--- config.mk ---
export PLATFORM = asap7
export DESIGN_NAME = pipeline_hazard_ctrl
export DESIGN_NICKNAME = d
export VERILOG_FILES = /design/src/rtl/pipeline_hazard_ctrl.sv
export SDC_FILE = /design/constraint.sdc
export NUM_CORES = 1
export LEC_CHECK = 0
export ABC_AREA = 1
export BUFFER_PORTS_ARGS = -buffer_cell BUFx2_ASAP7_75t_R
export CAP_MARGIN = 20
export CORE_ASPECT_RATIO = 1.2
export CORE_MARGIN = 0.75
export CORE_UTILIZATION = 60
export CORNER = BC
export DETAILED_ROUTE_END_ITERATION = 8
export PLACE_DENSITY = 0.88
export SLEW_MARGIN = 20
export SYNTH_ARGS = -nofsm -noshare
export SYNTH_HDL_FRONTEND = slang
export SYNTH_SLANG_ARGS = --single-unit
--- constraint.sdc ---
# times in ps, capacitances in fF
create_clock -name clk -period 640 [get_ports clk]
set_clock_uncertainty 15 [all_clocks]
set_input_delay 32 -clock clk [delete_from_list [all_inputs] [get_ports clk]]
set_output_delay 32 -clock clk [all_outputs]
set_load 1 [all_outputs]
--- src/rtl/pipeline_hazard_ctrl.sv ---
// Hazard and sequencing controller for the 5-stage core: load-use stalls, redirect flushes,
// EX-stage forwarding selects, start-up/halt-drain sequencing and saturating perf counters.
module pipeline_hazard_ctrl #(
  parameter int RA_W      = 3,
  parameter int DRAIN_CYC = 3,
  parameter int CNT_W     = 16
) (
  input  logic             clk,
  input  logic             rst,
  input  logic             start,
  input  logic             halt_id,
  input  logic [RA_W-1:0]  id_rs1,
  input  logic [RA_W-1:0]  id_rs2,
  input  logic             id_use1,
  input  logic             id_use2,
  input  logic [RA_W-1:0]  ex_rd,
  input  logic             ex_ldm,
  input  logic             ex_wen,
  input  logic [1:0]       ex_pcSel,
  input  logic [RA_W-1:0]  ex_rs1,
  input  logic [RA_W-1:0]  ex_rs2,
  input  logic [RA_W-1:0]  mem_rd,
  input  logic             mem_wen,
  input  logic [RA_W-1:0]  wb_rd,
  input  logic             wb_wen,
  output logic             pc_stall,
  output logic             ifid_stall,
  output logic             ifid_flush,
  output logic             idex_bubble,
  output logic [1:0]       fwdA,
  output logic [1:0]       fwdB,
  output logic             running,
  output logic             halted,
  output logic [CNT_W-1:0] stall_cnt,
  output logic [CNT_W-1:0] flush_cnt
);

  localparam int DC_W = (DRAIN_CYC > 1) ? $clog2(DRAIN_CYC) : 1;

  typedef enum logic [2:0] {
    IDLE,
    START,
    RUN,
    DRAIN,
    HALTED
  } state_t;

  state_t          state;
  state_t          next_state;
  logic [DC_W-1:0] drain_cnt;
  logic            redirect;
  logic            load_use;
  logic            stall_event;
  logic            flush_event;
  logic            enter_start;

  function automatic logic [1:0] fwd_sel(input logic [RA_W-1:0] rs,
                                         input logic [RA_W-1:0] m_rd,
                                         input logic            m_wen,
                                         input logic [RA_W-1:0] w_rd,
                                         input logic            w_wen);
    logic [1:0] sel;
    sel = 2'b00;
    if (m_wen && (m_rd == rs))
      sel = 2'b10;
    else if (w_wen && (w_rd == rs))
      sel = 2'b01;
    return sel;
  endfunction

  assign redirect = (ex_pcSel != 2'b00);
  assign load_use = ex_ldm && ex_wen &&
                    ((id_use1 && (ex_rd == id_rs1)) || (id_use2 && (ex_rd == id_rs2)));

  // A redirect means the ID instruction is on the wrong path, so it can neither stall nor halt.
  assign stall_event = (state == RUN) && !redirect && load_use;
  assign flush_event = (state == RUN) && redirect;
  assign enter_start = (next_state == START) && (state != START);

  assign fwdA = fwd_sel(ex_rs1, mem_rd, mem_wen, wb_rd, wb_wen);
  assign fwdB = fwd_sel(ex_rs2, mem_rd, mem_wen, wb_rd, wb_wen);

  assign running = (state == RUN);
  assign halted  = (state == HALTED);

  always_ff @(posedge clk or negedge rst) begin
    if (!rst) begin
      state     <= IDLE;
      drain_cnt <= '0;
    end else begin
      state <= next_state;
      if (state == RUN && next_state == DRAIN)
        drain_cnt <= DC_W'(DRAIN_CYC - 1);
      else if (state == DRAIN && drain_cnt != '0)
        drain_cnt <= drain_cnt - DC_W'(1);
    end
  end

  always_comb begin
    next_state = state;
    unique case (state)
      IDLE:    if (start) next_state = START;
      START:   if (!start) next_state = RUN;
      RUN:     if (halt_id && !redirect) next_state = DRAIN;
      DRAIN:   if (drain_cnt == '0) next_state = HALTED;
      HALTED:  if (start) next_state = START;
      default: next_state = IDLE;
    endcase
  end

  always_comb begin
    pc_stall    = 1'b1;
    ifid_stall  = 1'b0;
    ifid_flush  = 1'b1;
    idex_bubble = 1'b1;
    if (state == RUN) begin
      pc_stall    = 1'b0;
      ifid_flush  = 1'b0;
      idex_bubble = 1'b0;
      if (redirect) begin
        ifid_flush  = 1'b1;
        idex_bubble = 1'b1;
      end else if (load_use) begin
        pc_stall    = 1'b1;
        ifid_stall  = 1'b1;
        idex_bubble = 1'b1;
      end else if (halt_id) begin
        pc_stall   = 1'b1;
        ifid_flush = 1'b1;
      end
    end
  end

  // Counters report activity since the most recent start, so they clear on entering START.
  always_ff @(posedge clk or negedge rst) begin
    if (!rst) begin
      stall_cnt <= '0;
      flush_cnt <= '0;
    end else if (enter_start) begin
      stall_cnt <= '0;
      flush_cnt <= '0;
    end else begin
      if (stall_event && stall_cnt != '1)
        stall_cnt <= stall_cnt + CNT_W'(1);
      if (flush_event && flush_cnt != '1)
        flush_cnt <= flush_cnt + CNT_W'(1);
    end
  end

endmodule
## Yosys cells after proc, flatten, opt, wreduce, memory -nomap -nowiden

Index checks and enable logic that the tools add are counted.

| word-level totals | value |
|---|---|
| logic and storage cells | 76 |
| input bits | 33 |
| register bits | 37 |

| cells by class | value |
|---|---|
| add/sub/neg operators | 3 |
| multiplexer cells | 27 |
| eq/ne operators | 15 |
| reduce and logical (&&, ||, !) cells | 27 |

Operators with widths:

| operator | count |
|---|---|
| $mux W16 | 4 |
| $add A16 B1 Y16 const B | 2 |
| $ne A16 B16 Y1 const B | 2 |
| $eq A3 B3 Y1 | 6 |
| $logic_and A1 B1 Y1 | 17 |
| $mux W1 | 14 |
| $mux W3 | 4 |
| $pmux W3 S4 | 1 |
| $reduce_bool A2 Y1 | 5 |
| $eq A3 B2 Y1 const B | 3 |
| $mux W2 | 4 |
| $eq A3 B1 Y1 const B | 2 |
| $eq A3 B3 Y1 const B | 1 |
| $logic_not A3 Y1 | 1 |
| $ne A3 B1 Y1 const B | 1 |
| $logic_not A2 Y1 | 1 |
| $reduce_or A2 Y1 | 1 |
| $sub A2 B1 Y2 const B | 1 |
| $logic_not A1 Y1 | 1 |
| $logic_or A1 B1 Y1 | 1 |

## Logic depth before layout (Yosys ltp)

Gate-level depths: netlist of the first run.

| depth | value |
|---|---|
| word-level depth | 8 |
| gate-level depth with buffers | 9 |
| depth with buffers taken out | 8 |

## Least setup slack after synthesis of the first run

No wires, ideal clock.

| timing | value |
|---|---|
| kind | register -> register |
| start | register stall_cnt[1] |
| end | register stall_cnt[5] |
| stages on the path, launching flop included | 10 |
| arrival | 191.9 ps |
| slack | 417.6 ps |
| path buffers | 1 |
| path through | DFFASRHQNx1 -> NOR2x2 -> NAND2x2 -> NOR2x2 -> NAND2x2 -> NOR2x2 -> NOR3x2 -> BUFx12f -> NAND2x2 -> OAI21x1 |

| between the ends | value |
|---|---|
| word-level cells in the longest chain between the ends | 3 |
| elaborated cells between the ends (all ways) | 6 |
| classes of those cells | 1 x add/sub; 1 x eq/ne; 2 x mux; 2 x reduce/logical |

RTL lines:

| what | line | source |
|---|---|---|
| start: declaration | 34 | `output logic [CNT_W-1:0] stall_cnt,` |
| start signal: assignment | 144 | `stall_cnt <= stall_cnt + CNT_W'(1);` |
| $add A16 B1 Y16 / $ne A16 B16 Y1 (equally long branches) | 144, 143 |  |
| $mux W16 / $logic_and A1 B1 Y1 (equally long branches) | 143 | `if (stall_event && stall_cnt != '1)` |
| $mux W16 / $reduce_bool A2 Y1 (equally long branches) | n/a |  |

Several ways; a longest one is shown, not always the timed one. The select of a mux whose other input is x is not followed.
A chain may end at the register's enable or synchronous reset.

## Worst setup path in the final report of the first run

| timing | value |
|---|---|
| start | register state[0] |
| end | output pc_stall |

| between the ends | value |
|---|---|
| word-level cells in the longest chain between the ends | 2 |

RTL lines:

| what | line | source |
|---|---|---|
| start: declaration | 48 | `state_t state;` |
| start signal: assignment | 91 | `state <= next_state;` |
| $eq A3 B2 Y1 | 116 | `if (state == RUN) begin` |
| $mux W1 | 116 |  |
| end: declaration | 26 | `output logic pc_stall,` |

Every way passes these cells.

==> results.tsv, run 1 <==
stage	metric	value	unit
worst_setup_path	crit_fanout	5	
hold_path	min_path_type	in -> reg	
power	p_per_area	4260	mW/mm^2
drt	routedWlPerCell	1.42	um
finish	instances_no_fill	501	
drt	wl_m4	64	um
worst_setup_path	cp_num_cells	6	
floorplanning	fp.dieH	10.8	um
timing	max_freq	3730	MHz
worst_setup_path	r2r_setup_slack	383	ps
clock_tree	cts_tree	done	
clock_tree	cts_resized	0	
synth	synth.distinct_cells	34	
timing	final_max_slew_viol_count	0	
floorplanning	rows	34	
finish	syn2layout_area_growth	20.7	%
worst_setup_path	slowest_stage	DFFASRHQNx1	
global_route	overflow	0	
global_route	grt_pass1_vias	3060	
timing	worstMarginPinSlew	121	ps
clock_tree	numClockSinks	37	
placement	dp_cells	490	
global_route	grt_max_degree	38	
global_route	grtUsageTotal	9.35	%
clock_tree	clk_latency	40	ps
worst_setup_path	crit_end	pc_stall	
timing	finalHoldViolations	0	
drt	drc	0	
floorplanning	ios	75	
finish	drive_above_1_share	37.4	%
floorplanning	start_util	61.5	%
timing	setup_tns	0	ps
drt	drt-vias-per-instance	5.97	
worst_setup_path	path_class	reg -> out	
floorplanning	coreArea	70.9	um^2
timing	setup-violations-final	0	
worst_setup_path	r2r_cells	8	
drt	final_antenna_net_count	0	
floorplanning	die_w	9.28	um
synth	syn_avg_cell_area	0.137	um^2
finish	nets	465	
worst_setup_path	cp.required	593	ps
power	p_leak	0.0285	uW
worst_setup_path	crit_path_start	state[0]	
clock_tree	max-clock-path-buffers	2	
drt	wl	710	um
worst_setup_path	max_stage_delay	55	ps
drt	wl_m3	371	um
run	drv_cap	0	
synth	seq_area_frac_synth	32.2	%
worst_setup_path	cp_cell_sequence	INVx1 -> OR5x1 -> INVx2 -> AND2x2 -> OR3x1 -> BUFx2	
placement	gp_congestion	0.563	
synth	syn_area	43.6	um^2
worst_setup_path	worstPathArrival	221	ps
synth	yosysWarnings	1	
clock_tree	postCtsSetupBuffers	0	
worst_setup_path	start_kind	flop	
clock_tree	clockRootBuffer	BUFx2	
worst_setup_path	critPathTopFamily	simple AND/OR/NAND/NOR gates	
clock_tree	htreeDepth	2	
clock_tree	clkTransAtPathRegs	27	ps
drt	wirelength_m2	250	um
finish	diodes	0	
timing	fin_crit_sh	41.9	%
worst_setup_path	reg2reg_to	stall_cnt[11]	
timing	period_minus_slack	268	ps
clock_tree	numCtsBuffers	5	
drt	drtPass1Iterations	2	
finish	fin_util	74.2	%
drt	drtIter0Drc	31	
placement	hpwl	582	um
synth	synthCells	318	
synth	ys_ff_latch	37	
clock_tree	postCtsHoldBufs	2	
timing	slew_headroom	62.3	%
power	p_total	224	uW
placement	port_buffers	74	
worst_setup_path	timing.rr.start	stall_cnt[5]	
power	peakVddDrop	1.87	mV
timing	rsz0062_at_grt	false	
worst_setup_path	cp_num_buf_inv	3	
global_route	grt_pass1_wl	1270	um
drt	via_count	2991	
floorplanning	die_area	101	um^2
status	run_status	completed	
worst_setup_path	crit_path_end_kind	output pin	
## through the flow
stage | worst slack, ps | hold slack (ps) | cell area (um^2)
after CTS | 373 | 1.07 | 52.5
final | 372 | 2.79 | 52.6
after global placement | 395 | 22.1 | 51.7
after floorplan | 418 | 0.0965 | 45.2
after global routing | 362 | 1.95 | 52.6
after detailed placement | 390 | 23.1 | 51.7
## power by group
part / total [uW] / internal [uW] / switching [uW]
combinational: 95.1 / 37.6 / 57.5
clock: 54.3 / 22.9 / 31.4
sequential: 74.8 / 64.0 / 10.8
total: 224 / 124 / 99.7
## cells by family (layout without fill, tap and decap cells)
| kind of cell | count (synthesis) | count (layout) | synth area share (%) |
|---|---|---|---|
| AO/OA/AOI/OAI | 62 | 62 | 16.7 |
| XOR/XNOR | 42 | 42 | 15.7 |
| buffers and inverters | 62 | 141 | 7.86 |
| flip-flops | 37 | 37 | 32.2 |
| other | 1 | 37 | 0.100 |
| AND/OR/NAND/NOR | 114 | 114 | 27.5 |
## tightest hold or removal path: cells and delay by family
family | cells | cell delay, ps
buffers and inverters | 3 | 33
AO/OA/AOI/OAI | 1 | 6
## area by class of cell
class                      count  area [um^2]
clock inverter                 2        0.146
tie                           37         1.62
tap                           68         1.98
timing repair buffer          77         5.61
multi-input combinational    218         26.1
inverter                      56         2.55
clock buffer                   6        0.598
sequential                    37         14.0
fill                         378         18.3
## how the worst min path moves through the flow
stage | from | to | slack, ps | cells past startpoint
6_report | start | state[0] | 3 | 4
5_1_grt | start | state[0] | 2 | 4
4_1_cts | halt_id | drain_cnt[1] | 1 | 3
3_5_place_dp | flush_cnt[6] | flush_cnt[6] | 23 | 1
3_3_place_gp | flush_cnt[6] | flush_cnt[6] | 22 | 1
2_1_floorplan | rst | drain_cnt[0] | 0.1 | 0
## Yosys cell counts (all sizes together)
cell / count / share of area, %
OAI22: 10 / 3.3
NOR2: 40 / 8.7
OR3: 1 / 0.20
OA21: 5 / 1.2
OR4: 3 / 0.70
OAI21: 27 / 7.2
AO32: 1 / 0.27
INV: 56 / 5.9
XNOR2: 13 / 5.0
OR5: 1 / 0.27
XOR2: 29 / 11
NAND3: 3 / 1.1
NOR3: 2 / 1.0
TIEHI: 1 / 0.10
AOI21: 13 / 3.5
BUF: 6 / 2.0
AND2: 8 / 1.7
AND3: 4 / 0.80
DFFASRHQN: 37 / 32
NAND2: 47 / 12
AND4: 5 / 1.2
AO21: 6 / 1.2
## cell usage in the layout (no fill, tap or decap), types with 2 or more instances in the layout
cell type	n
TIEHIx1	37
DFFASRHQNx1	37
INVx2	2
XNOR2x2	7
NAND2x2	17
OAI22x1	10
BUFx2	82
AND3x1	4
AND4x1	3
AND2x2	7
OA21x2	5
NOR2x1	35
AOI21x1	13
AO21x1	6
NAND3x1	3
NOR2x2	5
XOR2x2	29
INVx3	2
AND4x2	2
XNOR2x1	6
NAND2x1	30
OR4x1	3
INVx1	53
OAI21x1	27
## routing by layer
| layer | global-route usage [%] | share of wire (%) | vias up |
|---|---|---|---|
| M7 | 0 | 0 | - |
| M6 | 0 | 0 | 0 |
| M5 | 3.01 | 3.4 | 0 |
| M4 | 2.86 | 9.0 | 39 |
| M3 | 20.1 | 52 | 169 |
| M2 | 19.5 | 35 | 1609 |
| M1 | - | - | 1174 |
## registers in the layout (all words and copies together) (netlist names)
signal,cells
drain_cnt,2
stall_cnt,16
state,3
flush_cnt,16
Power figures use the tool's default switching activity.
==> inputs of run 2 (changes only) <==
Settings changed: CORE_UTILIZATION 60 to 56, PLACE_DENSITY 0.88 to 0.83.
Clock period 640 ps to 250 ps, I/O delays scaled along.
==> run 2 against run 1 <==
  * Largest power group unchanged
  * Sequential cell count stayed put
  * Utilization is 2.7 points lower
  * Via count is 2.2% higher
  * Routed wire length is 2.8% higher
  * Sequential share of layout area is 0.85 points lower
  * Combinational power grew to 2.8 times the previous value
  * Critical path depth stayed put
  * The run now ends with negative hold slack unresolved
  * Largest cell class unchanged
  * Count of clock-buffer cells in the layout stayed put
  * Highest routed layer unchanged
  * Worst setup slack worse by 360 ps
  * Non-clock buffer count is 19 higher
  * Sequential power grew to 2.5 times the previous value
==> results.tsv, run 2 (synthesis gave the netlist of run 1 again) <==
stage	metric	value	unit
worst_setup_path	worstPathArrival	216	ps
clock_tree	max-clock-path-buffers	2	
drt	wl	730	um
worst_setup_path	crit_path_end_kind	output pin	
drt	drtPass1Iterations	2	
floorplanning	rows	35	
timing	fin_crit_sh	97.3	%
clock_tree	clkTransAtPathRegs	31	ps
worst_setup_path	crit_fanout	5	
global_route	grt_pass1_vias	3101	
finish	reg_top3	flush_cnt: 16 flops, stall_cnt: 16 flops, state: 3 flops	
timing	setup-violations-final	0	
finish	diodes	0	
finish	final_cell_mix	BUFx2, INVx1, DFFASRHQNx1, TIEHIx1, NOR2x1	
timing	max_freq	4110	MHz
finish	stdcell_area	54.4	um^2
drt	routedWlPerCell	1.40	um
timing	slew_headroom	63.0	%
clock_tree	clockRootBuffer	BUFx2	
status	violations	negative hold slack	
worst_setup_path	start_kind	flop	
power	p_int	333	uW
timing	rsz0062_at_grt	false	
timing	worstMarginPinSlew	118	ps
power	power.switching	262	uW
power	p_seq_share	31.7	%
floorplanning	die_w	9.55	um
timing	setup_slack	6.87	ps
floorplanning	ios	75	
finish	syn2layout_area_growth	24.7	%
drt	via_count	3058	
clock_tree	numClockSinks	37	
drt	drc	0	
run	drv_cap	0	
power	combPwrFrac	44.2	%
hold_path	min_path_type	in -> reg	
floorplanning	fp.dieH	11.2	um
finish	layout_commonest_cell	BUFx2	
global_route	grt_pass1_wl	1290	um
finish	drive_above_1_share	40.3	%
timing	setup_tns	0	ps
drt	drtIter0Drc	24	
clock_tree	clk_latency	42	ps
placement	hpwl	603	um
timing	final_max_slew_viol_count	0	
drt	drt-vias-per-instance	5.86	
finish	nets	484	
clock_tree	cts_tree	done	
worst_setup_path	cp.required	223	ps
power	p_leak	0.0305	uW
power	p_per_area	10900	mW/mm^2
timing	finalHoldViolations	1	
status	run_status	finished with violations	
placement	placed_area	52.7	um^2
clock_tree	numCtsBuffers	5	
timing	period_minus_slack	243	ps
worst_setup_path	path_class	reg -> out	
timing	hold-worst-slack	-0.0547	ps
power	peakVddDrop	4.71	mV
drt	final_antenna_net_count	0	
clock_tree	htreeDepth	2	
floorplanning	die_area	107	um^2
power	p_total	595	uW
global_route	overflow	0	
global_route	grt_max_degree	38	
floorplanning	start_util	57.3	%
global_route	grtUsageTotal	9.16	%
floorplanning	coreArea	76.0	um^2
placement	dp_slack	22.8	ps
power	p_clk_share	24.1	%
placement	port_buffers	74	
power	sw_frac_of_total	44.0	%
placement	gp_congestion	0.553	
run 2: cell count changes in the layout (fill, tap and decap cells not counted), sizes merged:
| cell | before | now |
|---|---|---|
| BUF | 83 | 102 |
run 2: layer usage:
metal	track usage, %	wire length (um)	up-vias
M3	19.2	382	179
M1	-	-	1211
M4	3.17	79	32
M5	2.69	25	0
M2	19.5	242	1636
M6	0	0	0
M7	0	0	-
run 2: worst max-delay path, stage by stage, from the launching register on:
cell and delay, ps:
DFFASRHQNx1 55, INVx1 14, OR5x2 47, INVx2 14
AND2x2 19, OR3x1 12, BUFx2 13
run 2: stage by stage:
stage | std cells | util (%)
finish | 522 | 71.5
floorplan | 354 | -
global placement | 503 | 69.4
global route | 522 | 71.5
detailed placement | 503 | 69.4
CTS | 521 | 71.4
run 2: what timing repair did:
action	4_1_cts	5_1_grt
setup endpoints to repair	0	1
setup buffers	0	1
hold endpoints to repair	46	0
hold buffers	10	0
gates resized for setup	0	1
run 2: power by group through the flow:
stage,logic (uW),clock network (uW),registers [uW]
2_1_floorplan,206,0,193
3_3_place_gp,253,0,192
3_5_place_dp,256,0,192
4_1_cts,262,145,188
5_1_grt,276,152,190
6_report,263,143,189
run 2: cell type report:
cell class | instances | area (um^2)
multi-input combinational | 218 | 26.1
clock inverter | 2 | 0.190
tap | 70 | 2.04
fill | 435 | 21.7
timing repair buffer | 96 | 7.23
tie | 37 | 1.62
sequential | 37 | 14.0
inverter | 56 | 2.55
clock buffer | 6 | 0.598
run 2: final timing paths:
path	startpoint	endpoint	slack, ps	cells after the start
worst max register to register	stall_cnt[0]	stall_cnt[8]	13	9
max in group asynchronous	rst	stall_cnt[13]	184	4
worst min register to register	flush_cnt[6]	flush_cnt[6]	24	1
worst min-delay path	ex_pcSel[0]	stall_cnt[0]	-0.05	5
worst max-delay path	state[0]	pc_stall	7	6
min in group asynchronous	rst	flush_cnt[11]	9	4
==> inputs of run 3 (changes only) <==
Settings changed: ABC_AREA 1 to not set, CAP_MARGIN 20 to not set, CORE_UTILIZATION 56 to 54, PLACE_DENSITY 0.83 to 0.82.
==> run 3 against run 2 <==
  * First-iteration DRC count increased by 130%
  * Register-to-register slack got worse by 2 ps
  * Non-clock buffer count increased by 20
  * The flow now finishes without violations
  * Largest power group unchanged
  * Worst hold slack improved by 5.1 ps
  * Combinational power increased by 36%
  * Power increased by 17%
  * Maximum frequency increased by 1.1%
  * Via count increased by 6.6%
  * Synthesized cell count decreased by 12%
  * Sequential power increased by 5%
  * Die area decreased by 8.8%
  * Highest routed layer unchanged
  * Final cell count decreased by 4.4%
  * Critical endpoint unchanged
==> results.tsv, run 3 <==
stage	metric	value	unit
status	run_status	completed	
clock_tree	clkTransAtPathRegs	26	ps
floorplanning	fp.dieH	10.7	um
drt	wl_m4	94	um
clock_tree	clk_latency	40	ps
worst_setup_path	cp_common_cell	OR3x1	
drt	wirelength_m2	254	um
finish	syn2layout_area_growth	32.9	%
placement	gp_congestion	0.552	
power	p_per_area	13900	mW/mm^2
worst_setup_path	cp.required	223	ps
drt	wl	785	um
synth	ys_ff_latch	37	
clock_tree	htreeDepth	2	
timing	max_freq	4160	MHz
worst_setup_path	crit_fanout	5	
finish	drive_above_1_share	43.6	%
clock_tree	max-clock-path-buffers	2	
drt	via_count	3261	
drt	drt-vias-per-instance	6.54	
floorplanning	die_area	97.2	um^2
synth	yosysWarnings	1	
synth	synth_top_cell_by_area	DFFASRHQNx1	
timing	fin_crit_sh	96.2	%
floorplanning	start_util	55.6	%
drt	drtIter0Drc	54	
worst_setup_path	worstPathArrival	213	ps
finish	layout_commonest_cell	BUFx2	
drt	drc	0	
worst_setup_path	slowest_stage	DFFASRHQNx1	
timing	final_max_slew_viol_count	0	
clock_tree	cts_tree	done	
placement	hpwl	615	um
placement	port_buffers	74	
finish	fin_util	73.9	%
worst_setup_path	crit_path_end_kind	output pin	
placement	placed_area	48.2	um^2
synth	synthCells	281	
worst_setup_path	max_stage_delay	51	ps
timing	rsz0062_at_grt	false	
floorplanning	ios	75	
synth	synth_ff_type	DFFASRHQNx1	
drt	wl_m3	405	um
finish	nets	465	
global_route	grt_pass1_vias	3128	
worst_setup_path	r2r_setup_slack	11	ps
worst_setup_path	start_kind	flop	
global_route	grtUsageTotal	10.1	%
finish	final_cell_mix	BUFx2, INVx1, DFFASRHQNx1, TIEHIx1, BUFx3	
drt	final_antenna_net_count	0	
clock_tree	numClockSinks	37	
timing	finalHoldViolations	0	
synth	synth-async-reset-ratio	100	%
hold_path	hold_depth	5	
worst_setup_path	cp_cell_sequence	INVx1 -> OR3x1 -> NOR2x1 -> AND2x2 -> OR3x1 -> BUFx2	
worst_setup_path	cp_num_buf_inv	2	
floorplanning	coreArea	67.8	um^2
worst_setup_path	path_class	reg -> out	
drt	drtPass1Iterations	2	
synth	synth.distinct_cells	33	
power	p_leak	0.0293	uW
hold_path	min_path_type	in -> reg	
global_route	grt_pass1_wl	1310	um
global_route	grt_max_degree	38	
synth	syn_area	37.7	um^2
run	drv_cap	0	
clock_tree	numCtsBuffers	5	
power	p_total	695	uW
synth	yosysTopAreaCellShare	37.2	%
drt	routedWlPerCell	1.57	um
finish	reg_top3	flush_cnt: 16 flops, stall_cnt: 16 flops, state: 3 flops	
synth	post-synth-top-count-cell	INVx1	
synth	netlist_top_cells_area	DFFASRHQNx1, XNOR2x2, INVx1	
synth	syn_avg_cell_area	0.134	um^2
timing	setup_tns	0	ps
finish	stdcell_area	50.1	um^2
floorplanning	rows	33	
timing	setup-violations-final	0	
timing	slew_headroom	61.6	%
timing	worstMarginPinSlew	123	ps
clock_tree	clockRootBuffer	BUFx2	
finish	diodes	0	
global_route	overflow	0	
worst_setup_path	critPathTopFamily	simple AND/OR/NAND/NOR gates	
power	peakVddDrop	4.72	mV
floorplanning	die_w	9.13	um
synth	synth_commonest_cells	INVx1, DFFASRHQNx1, NOR2x1, OR3x1	
timing	hold-worst-slack	5.02	ps
synth	seq_area_frac_synth	37.2	%
worst_setup_path	r2r_cells	5	
timing	period_minus_slack	240	ps
worst_setup_path	cp_num_cells	6	
-- run 3: cell count changes in the layout (fill, tap and decap cells not counted), moves of 15 or more --
cell | before | now
OAI21x1 | 27 | 12
BUFx3 | 11 | 31
NAND2x2 | 17 | 0
NAND2x1 | 30 | 6
OR3x1 | 1 | 17
XOR2x2 | 29 | 6
NOR2x1 | 35 | 17
-- run 3: path summary, 6_finish.rpt --
check	endpoint	start
worst max register to register	stall_cnt[13]	stall_cnt[5]
worst max-delay path	pc_stall	state[2]
min in group asynchronous	flush_cnt[14]	rst
worst min register to register	flush_cnt[13]	flush_cnt[13]
max in group asynchronous	stall_cnt[13]	rst
worst min-delay path	stall_cnt[5]	ex_wen
-- run 3: repair_timing --
| action | in CTS | in global routing |
|---|---|---|
| gates resized for setup | 0 | 0 |
| setup buffers | 2 | 2 |
| hold endpoints to repair | 44 | 0 |
| endpoints found under the setup margin | 1 | 1 |
| hold buffers | 11 | 0 |
-- run 3: metal layers --
metal	share of wire, %	global-route usage [%]	vias up
M5	3.9	3.64	0
M1	-	-	1259
M2	32	19.8	1691
M3	52	21.9	266
M7	0	0	-
M4	12	3.94	45
M6	0	0	0
-- run 3: per-stage QoR --
step	setup slack (ps)	cells
after detailed placement	15.6	476
after floorplan	3.57	317
after CTS	2.27	497
after global routing	2.40	499
after global placement	16.7	476
final	9.56	499
-- run 3: where the power goes --
group / switching, uW / internal (uW) / leakage, uW
Clock: 79.7 / 58.5 / 0.000544
Sequential: 23.2 / 175 / 0.00375
Combinational: 179 / 179 / 0.0250
Total: 282 / 413 / 0.0293
-- run 3: cell type report --
| cell class | instances | area [um^2] |
|---|---|---|
| Sequential cell | 37 | 14.0 |
| Inverter | 46 | 2.03 |
| Tie cell | 37 | 1.62 |
| Clock inverter | 2 | 0.146 |
| Multi-Input combinational cell | 189 | 20.9 |
| Clock buffer | 6 | 0.598 |
| Fill cell | 375 | 17.7 |
| Timing Repair Buffer | 116 | 8.91 |
| Tap cell | 66 | 1.92 |
-- run 3: logic make-up (layout without fill, tap and decap cells) --
family	after synthesis	after routing	share of synthesized area, %
AND/OR/NAND/NOR	109	109	27.9
AO/OA/AOI/OAI	60	60	18.9
buffers and inverters	54	170	7.35
flip-flops	37	37	37.2
XOR/XNOR	20	20	8.51
other	1	37	0.116
-- run 3: worst reg2reg max path, stage by stage, from the launching register on --
cell         delay [ps]
DFFASRHQNx1          54
OR4x1                36
OR4x1                32
OR3x1                44
AND2x2               31
AO221x1              23
